<file path="src/rtl/pipelined_mux_tree.sv">
// pipelined_mux_tree: N-to-1 word mux built from registered 4:1 levels with valid/ready flow control
module pipelined_mux_tree #(
  parameter int WIDTH = 16,
  parameter int NUM_IN = 16,
  localparam int LEVELS = $clog2(NUM_IN) / 2,
  localparam int SEL_W = 2 * LEVELS
) (
  input  logic                    clk,
  input  logic                    rst_n,
  input  logic [NUM_IN*WIDTH-1:0] in_data,
  input  logic [SEL_W-1:0]        in_sel,
  input  logic                    in_valid,
  output logic                    in_ready,
  output logic [WIDTH-1:0]        out_data,
  output logic [SEL_W-1:0]        out_sel,
  output logic                    out_valid,
  input  logic                    out_ready
);
  localparam int NODES = (NUM_IN - 1) / 3;
  function automatic int base(input int k);
    int b = 0;
    for (int j = 0; j < k; j++) b += NUM_IN >> (2 * j + 2);
    return b;
  endfunction
  logic [WIDTH-1:0] node_d [NODES];
  logic [WIDTH-1:0] node_q [NODES];
  logic [SEL_W-1:0] sel_d [LEVELS];
  logic [SEL_W-1:0] sel_q [LEVELS];
  logic [LEVELS-1:0] vld_d, vld_q, rdy;
  always_comb begin
    rdy = '0;
    rdy[LEVELS-1] = !vld_q[LEVELS-1] || out_ready;
    for (int k = LEVELS - 2; k >= 0; k--) rdy[k] = !vld_q[k] || rdy[k+1];
    node_d = node_q;
    sel_d = sel_q;
    vld_d = vld_q;
    if (rdy[0]) begin
      vld_d[0] = in_valid;
      if (in_valid) begin
        sel_d[0] = in_sel;
        for (int g = 0; g < NUM_IN / 4; g++)
          node_d[g] = in_data[(4 * g + int'(in_sel[1:0])) * WIDTH +: WIDTH];
      end
    end
    for (int k = 1; k < LEVELS; k++) begin
      if (rdy[k]) begin
        vld_d[k] = vld_q[k-1];
        if (vld_q[k-1]) begin
          sel_d[k] = sel_q[k-1];
          for (int g = 0; g < (NUM_IN >> (2 * k + 2)); g++)
            node_d[base(k) + g] = node_q[base(k - 1) + 4 * g + int'(sel_q[k-1][2*k +: 2])];
        end
      end
    end
  end
  always_ff @(posedge clk or negedge rst_n) begin
    if (!rst_n) begin
      vld_q <= '0;
      sel_q <= '{default: '0};
      node_q <= '{default: '0};
    end else begin
      vld_q <= vld_d;
      sel_q <= sel_d;
      node_q <= node_d;
    end
  end
  assign in_ready = rdy[0];
  assign out_valid = vld_q[LEVELS-1];
  assign out_data = node_q[NODES-1];
  assign out_sel = sel_q[LEVELS-1];
endmodule

</file>
<file path="config.mk">
export PLATFORM = ihp-sg13g2
export DESIGN_NAME = pipelined_mux_tree
export DESIGN_NICKNAME = d
export VERILOG_FILES = /design/src/rtl/pipelined_mux_tree.sv
export SDC_FILE = /design/constraint.sdc
export NUM_CORES = 1
export LEC_CHECK = 0
export BUFFER_PORTS_ARGS = -buffer_cell sg13g2_buf_2
export CAP_MARGIN = 20
export CORE_MARGIN = 22
export CORE_UTILIZATION = 49
export DETAILED_ROUTE_END_ITERATION = 8
export PLACE_DENSITY = 0.83
export SETUP_SLACK_MARGIN = 0.05
export SLEW_MARGIN = 20
export SYNTH_ARGS = -nofsm -noshare
export SYNTH_HDL_FRONTEND = slang
export SYNTH_SLANG_ARGS = --single-unit
</file>
<file path="constraint.sdc">
create_clock -name clk -period 0.97 [get_ports clk]
set_input_delay 0.1455 -clock clk [delete_from_list [all_inputs] [get_ports clk]]
set_output_delay 0.1455 -clock clk [all_outputs]
set_load 0.005 [all_outputs]
</file>
==> results of run 1 <==
## path summary, 6_finish.rpt
path                                            from                     end  slack [ps]
worst max-delay path            vld_q[0]$_DFFE_PN0P_                in_ready          40
worst min-delay path                        in_valid    vld_q[0]$_DFFE_PN0P_          50
worst max register to register  vld_q[0]$_DFFE_PN0P_  node_q[43]$_DFFE_PN0P_          50
worst min register to register  vld_q[0]$_DFFE_PN0P_    vld_q[1]$_DFFE_PN0P_         290
max in group asynchronous                      rst_n  node_q[45]$_DFFE_PN0P_         370
min in group asynchronous                      rst_n  node_q[20]$_DFFE_PN0P_         120
## metal layers
layer	up-vias	part of all wire, %	GRT usage, %
Metal5	-	0	0
Metal4	0	1.1	0.119
Metal3	40	44	15.4
Metal2	1817	55	24.8
Metal1	2082	-	-
## through the flow
stage / worst slack [ps] / utilization (%) / instances / hold WS [ps] / TNS, ps
after floorplan: 63.6 / - / 313 / 242 / 0
after global placement: 25.6 / 64.7 / 618 / 283 / 0
after detailed placement: -157 / 64.8 / 620 / 292 / -723
after CTS: 12.3 / 69.9 / 647 / 26.7 / 0
after global routing: -40.9 / 70.3 / 649 / 27.2 / -631
final: 35.1 / 70.3 / 649 / 48.6 / 0
## cell usage after synthesis, drive strengths merged
master	number	area (um^2)
dfrbpq	90	4410
mux2	88	1610
mux4	80	3050
buf	49	700
nand2b	3	27.2
nand2	2	18.1
nand3b	1	12.7
## worst register-to-register path, delay by kind of cell, from the launching register on
kind	cells	stage delay, ps
AND/OR/NAND/NOR	2	220
buffers and inverters	2	220
flip-flops	1	190
multiplexers	1	170
## state kept, by name, indices dropped and copies added, names as in the netlist
signal	cells
sel_q	4
out_data	16
vld_q	2
out_sel	4
node_q	64
## power by group through the flow
stage	clock network (mW)	logic (mW)	registers [mW]
floorplan	0	1.59	6.31
global placement	0	2.34	6.45
detailed placement	0	2.41	6.47
CTS	3.65	2.50	6.44
global route	3.77	2.67	6.50
finish	3.59	2.50	6.43
## timing repair
item / 4_1_cts / 5_1_grt
setup buffers: 4 / 2
endpoints found under the setup margin: 42 / 76
pin swaps: 2 / 1
endpoints found under the hold margin: 0 / 0
gates resized for setup: 17 / 6
## area by class of cell
cell class | count | area, um^2
Fill cell | 794 | 5850
Multi-Input combinational cell | 174 | 4720
Sequential cell | 90 | 4410
Timing Repair Buffer | 362 | 3970
Clock buffer | 17 | 749
Clock inverter | 6 | 32.7
## cell families after synthesis
family | count (synthesis) | share of synthesized area (%)
buffers and inverters | 49 | 7.13
flip-flops | 90 | 44.9
multiplexers | 168 | 47.4
AND/OR/NAND/NOR | 6 | 0.591
## placed cells by master (no fill, tap or decap)
master	count
buf_1	26
buf_16	24
buf_2	293
buf_4	7
buf_8	29
dfrbpq_1	88
dfrbpq_2	2
inv_1	6
mux2_1	80
mux2_2	8
mux4_1	80
nand2_1	1
nand2_2	1
nand2b_1	3
nand3b_1	1
==> impl_metrics.toml, run 1 <==
[outcome]
status = "finished, violations left"
violations = "max-fanout violations"

[floorplan]
row_count = 37
die_w_um = 186
die_y_um = 186
coreArea_mm2 = 0.0197
pin_count = 286
well_tap_count = 0
start_util_pct = 49.8
die-area_mm2 = 0.0345

[cts]
hold_buffers = 0
cts.path.max_buffers = 2
clkSlewWorstSetupHoldPaths_ps = 30
cts.htree.levels = 4
numCtsBuffers = 17
clock_latency_ps = 290
cts_root_buffer = "buf_8"
clock_sinks = 90
cts_tree = "built"

[final_layout]
finalNetCount = 909
num_antenna_cells = 0
final_cell_area_mm2 = 0.0139
layout-drive-gt1-share_pct = 56.1
syn2layout_area_growth_pct = 41.3

[detailed_routing]
dr_wl_metal4_um = 267
vias = 3939
wl_metal2_um = 13900
drt-total-wl_um = 25400
drt_iter0_drc = 169
drcViolationCount = 0
wl_metal3_um = 11200
wl_per_cell_um = 39.1
dr.pass1.iters = 4
via_per_inst = 6.07
antenna_left = 0

[grt]
track_usage_pct = 9.80
grt_start_max_net_pins = 17
antenna_found_initial = 0
grt_pass1_wl_um = 36500
grt_remaining_overflow = 0
grt_pass1_vias = 4504

[min_path]
hold_depth = 2
hold_path_class = "in -> reg"

[critical_path]
worst_setup_path_end_kind = "primary output"
worst_path_largest_cell_delay_ps = 190
crit_chain = "nand3b_1 > buf_2 > buf_2"
cp_max_fo = 3
required_ps = 820
arrival_ps = 790
rr_worst_depth = 5
cpLargestDelayFamily = "flip-flops"
cp.depth = 3
crit_top_cell = "buf_2"
path_class = "reg -> out"
startpoint_type = "flop"
path_buf_inv = 2
worst_path_max_delay_cell = "dfrbpq_2"

[synthesis]
syn-cell-area_mm2 = 0.00983
syn_avg_cell_area_um2 = 31.4
synth.net_count = 577
synthCells = 313
ys_ff_latch = 90
ys_types = 13
seq_area_frac_synth_pct = 44.9
synth_warnings = 1

[power]
p_seq_share_pct = 51.3
vdd_drop_max_v = 0.00842
combPwrFrac_pct = 20.0
intPower_mw = 10.3
p_leak_nw = 518
p_sw_share_pct = 17.7
powerDensity_mw_per_mm2 = 902
total_power_mw = 12.5
power_switching_mw = 2.22
p_clk_share_pct = 28.7

[sta]
worstMarginPinSlew_ps = 223
drv_fanout = 1
setup_viol = 0
maxSlewHeadroom_pct = 91.1
hold_viol = 0
slew_viol_final = 0
fmax_mhz = 1070
fin_crit_sh_pct = 96.4
rsz0062_at_grt = "yes"
clock_skew_ps = 4.27
fin_crit_ps = 935

[placement]
io_buffers = 285
hpwl_um = 21900
placed_area_mm2 = 0.0128
place_congestion = 0.633

[run]
cap_violations = 0
No activity file was read; power rests on OpenSTA's default activity.
==> run 2, diff against run 1 <==
--- a/config.mk
+++ b/config.mk
@@ -7,6 +7,7 @@
 export LEC_CHECK = 0
 export BUFFER_PORTS_ARGS = -buffer_cell sg13g2_buf_2
 export CAP_MARGIN = 20
+export CORE_ASPECT_RATIO = 1.2
 export CORE_MARGIN = 22
 export CORE_UTILIZATION = 49
 export DETAILED_ROUTE_END_ITERATION = 8
==> run 2 against run 1 <==
  * The flow still finishes with violations (max-fanout violations)
  * Largest power group unchanged
  * Final cell count increased by 0.46%
  * Final area increased by 0.47%
  * Non-clock buffer count increased by 3
  * Critical path type is now reg -> reg
  * Sequential share of layout area decreased by 0.14 points
  * Sequential power about the same
  * Die area increased by 0.15%
  * Worst setup slack got worse by 12 ps
==> impl_metrics.toml, run 2 (same netlist as run 1, synthesis figures left out) <==
[outcome]
status = "finished, violations left"
violations = "max-fanout violations"

[floorplan]
start_util_pct = 50.3
pin_count = 286
die-area_mm2 = 0.0345
coreArea_mm2 = 0.0195
row_count = 40
die_y_um = 199
well_tap_count = 0
die_w_um = 173

[final_layout]
finalNetCount = 912
regMostFlops = "node_q"
multiInputGateArea_mm2 = 0.00472
register_area_mm2 = 0.00441
syn2layout_area_growth_pct = 41.9
final_common_cell = "buf_2"
num_antenna_cells = 0
final_cell_mix = "buf_2 (297), dfrbpq_1 (87), mux4_1 (80), mux2_1 (80), buf_1 (31)"
largest_reg_flops = 64
fillers = 785
final_cells = 652
layout-drive-gt1-share_pct = 55.7

[detailed_routing]
wl_per_cell_um = 40.8
drcViolationCount = 0
wl_metal3_um = 10100
vias = 4038
dr.pass1.iters = 4
drt_iter0_drc = 182
via_per_inst = 6.19
dr_wl_metal4_um = 497
dr.max_layer_used = "Metal4"
drt-total-wl_um = 26600
antenna_left = 0
wl_metal2_um = 16000

[sta]
worstMarginPinSlew_ps = 222
setup_viol = 0
rsz0062_at_grt = "yes"
fin_crit_sh_pct = 97.7
slew_viol_final = 0
fin_crit_ps = 947
clock_skew_ps = 7.12
fin_ws_ps = 22.6
maxSlewHeadroom_pct = 91.1
fmax_mhz = 1060
hold_viol = 0
drv_fanout = 1

[critical_path]
rr_worst_depth = 5
required_ps = 1140
worst_setup_path_end_kind = "flop"
reg2reg_slack_ps = 20
startpoint_type = "flop"
r2r-end = "node_q[50]$_DFFE_PN0P_"
path_class = "reg -> reg"
reg2reg_from = "vld_q[1]$_DFFE_PN0P_"
arrival_ps = 1120
cp_max_fo = 8

[cts]
cts_tree = "built"
clock_latency_ps = 290
numCtsBuffers = 17
clock_sinks = 90
cts_root_buffer = "buf_8"
cts.path.max_buffers = 2
cts.htree.levels = 4
clkSlewWorstSetupHoldPaths_ps = 30

[placement]
io_buffers = 285
hpwl_um = 22700
place_congestion = 0.627
post-place-ws_ps = -23.8
dp.cells = 617

[power]
p_clk_share_pct = 28.7
combPwrFrac_pct = 20.3
p_seq_share_pct = 51.0
p_sw_share_pct = 18.3
power_switching_mw = 2.31
vdd_drop_max_v = 0.0205
powerDensity_mw_per_mm2 = 906
p_leak_nw = 500
intPower_mw = 10.3

[min_path]
holdPathEnd = "sel_q[6]$_DFFE_PN0P_"
hold_path_class = "in -> reg"
hold_depth = 2
hold_start = "in_sel[2]"

[grt]
grt_pass1_vias = 4549
antenna_found_initial = 0
grt_start_max_net_pins = 17
track_usage_pct = 10.1
grt_remaining_overflow = 0
grt_pass1_wl_um = 37600

[run]
cap_violations = 0
## run 2: cell types whose count changed in the layout (fill, tap and decap cells not counted), sizes merged
cell | before | now
dlygate4sd3 | 0 | 1
buf | 379 | 381
## run 2: what timing repair did
| item | in CTS | in global routing |
|---|---|---|
| hold endpoints to repair | 1 | 0 |
| setup buffers | 6 | 5 |
| setup endpoints to repair | 79 | 81 |
| hold buffers | 1 | 0 |
| pin swaps | 2 | 2 |
| resized for setup | 13 | 8 |
## run 2: through the flow
| stage | hold WS (ps) | total power, mW | utilization (%) | TNS, ps | cell area [um^2] |
|---|---|---|---|---|---|
| floorplan | 242 | 7.90 | - | 0 | 9830 |
| global placement | 286 | 8.82 | 65.4 | -15.3 | 12800 |
| detailed placement | 290 | 8.93 | 65.6 | -240 | 12800 |
| CTS | 42.3 | 12.6 | 70.7 | 0 | 13800 |
| global route | 21.4 | 13.0 | 71.4 | -955 | 13900 |
| finish | 57.3 | 12.6 | 71.4 | 0 | 13900 |
## run 2: worst max-delay path by stage
| stage | cells after the start | startpoint | endpoint | slack [ps] |
|---|---|---|---|---|
| final | 5 | vld_q[1]$_DFFE_PN0P_ | node_q[50]$_DFFE_PN0P_ | 20 |
| after global routing | 3 | vld_q[1]$_DFFE_PN0P_ | in_ready | -40 |
| after CTS | 3 | vld_q[1]$_DFFE_PN0P_ | in_ready | 10 |
| after detailed placement | 5 | out_ready | out_data[12]$_DFFE_PN0P_ | -20 |
| after global placement | 5 | out_ready | out_data[12]$_DFFE_PN0P_ | -4 |
| after floorplan | 6 | vld_q[1]$_DFFE_PN0P_ | node_q[17]$_DFFE_PN0P_ | 60 |
## run 2: metal layers
| metal | track usage, % | vias up |
|---|---|---|
| Metal4 | 0.347 | 0 |
| Metal1 | - | 2082 |
| Metal5 | 0 | - |
| Metal3 | 13.7 | 54 |
| Metal2 | 28.3 | 1902 |
## run 2: power groups by stage
| stage | clock (mW) | combinational, mW | sequential (mW) |
|---|---|---|---|
| global route | 3.81 | 2.71 | 6.52 |
| floorplan | 0 | 1.59 | 6.31 |
| detailed placement | 0 | 2.45 | 6.48 |
| global placement | 0 | 2.37 | 6.45 |
| CTS | 3.67 | 2.52 | 6.45 |
| finish | 3.63 | 2.56 | 6.44 |
## run 2: layout make-up
| type | instances | area share, % |
|---|---|---|
| multi-input combinational | 174 | 33.8 |
| sequential | 90 | 31.6 |
| timing repair buffer | 365 | 28.9 |
| clock buffer | 17 | 5.37 |
| clock inverter | 6 | 0.234 |
## run 2: worst max-delay path: stages, from the launching register on
cell and delay [ps]:
dfrbpq_2 190, nand3b_1 120, nand2_2 110, buf_8 130
buf_4 120, mux2_1 160
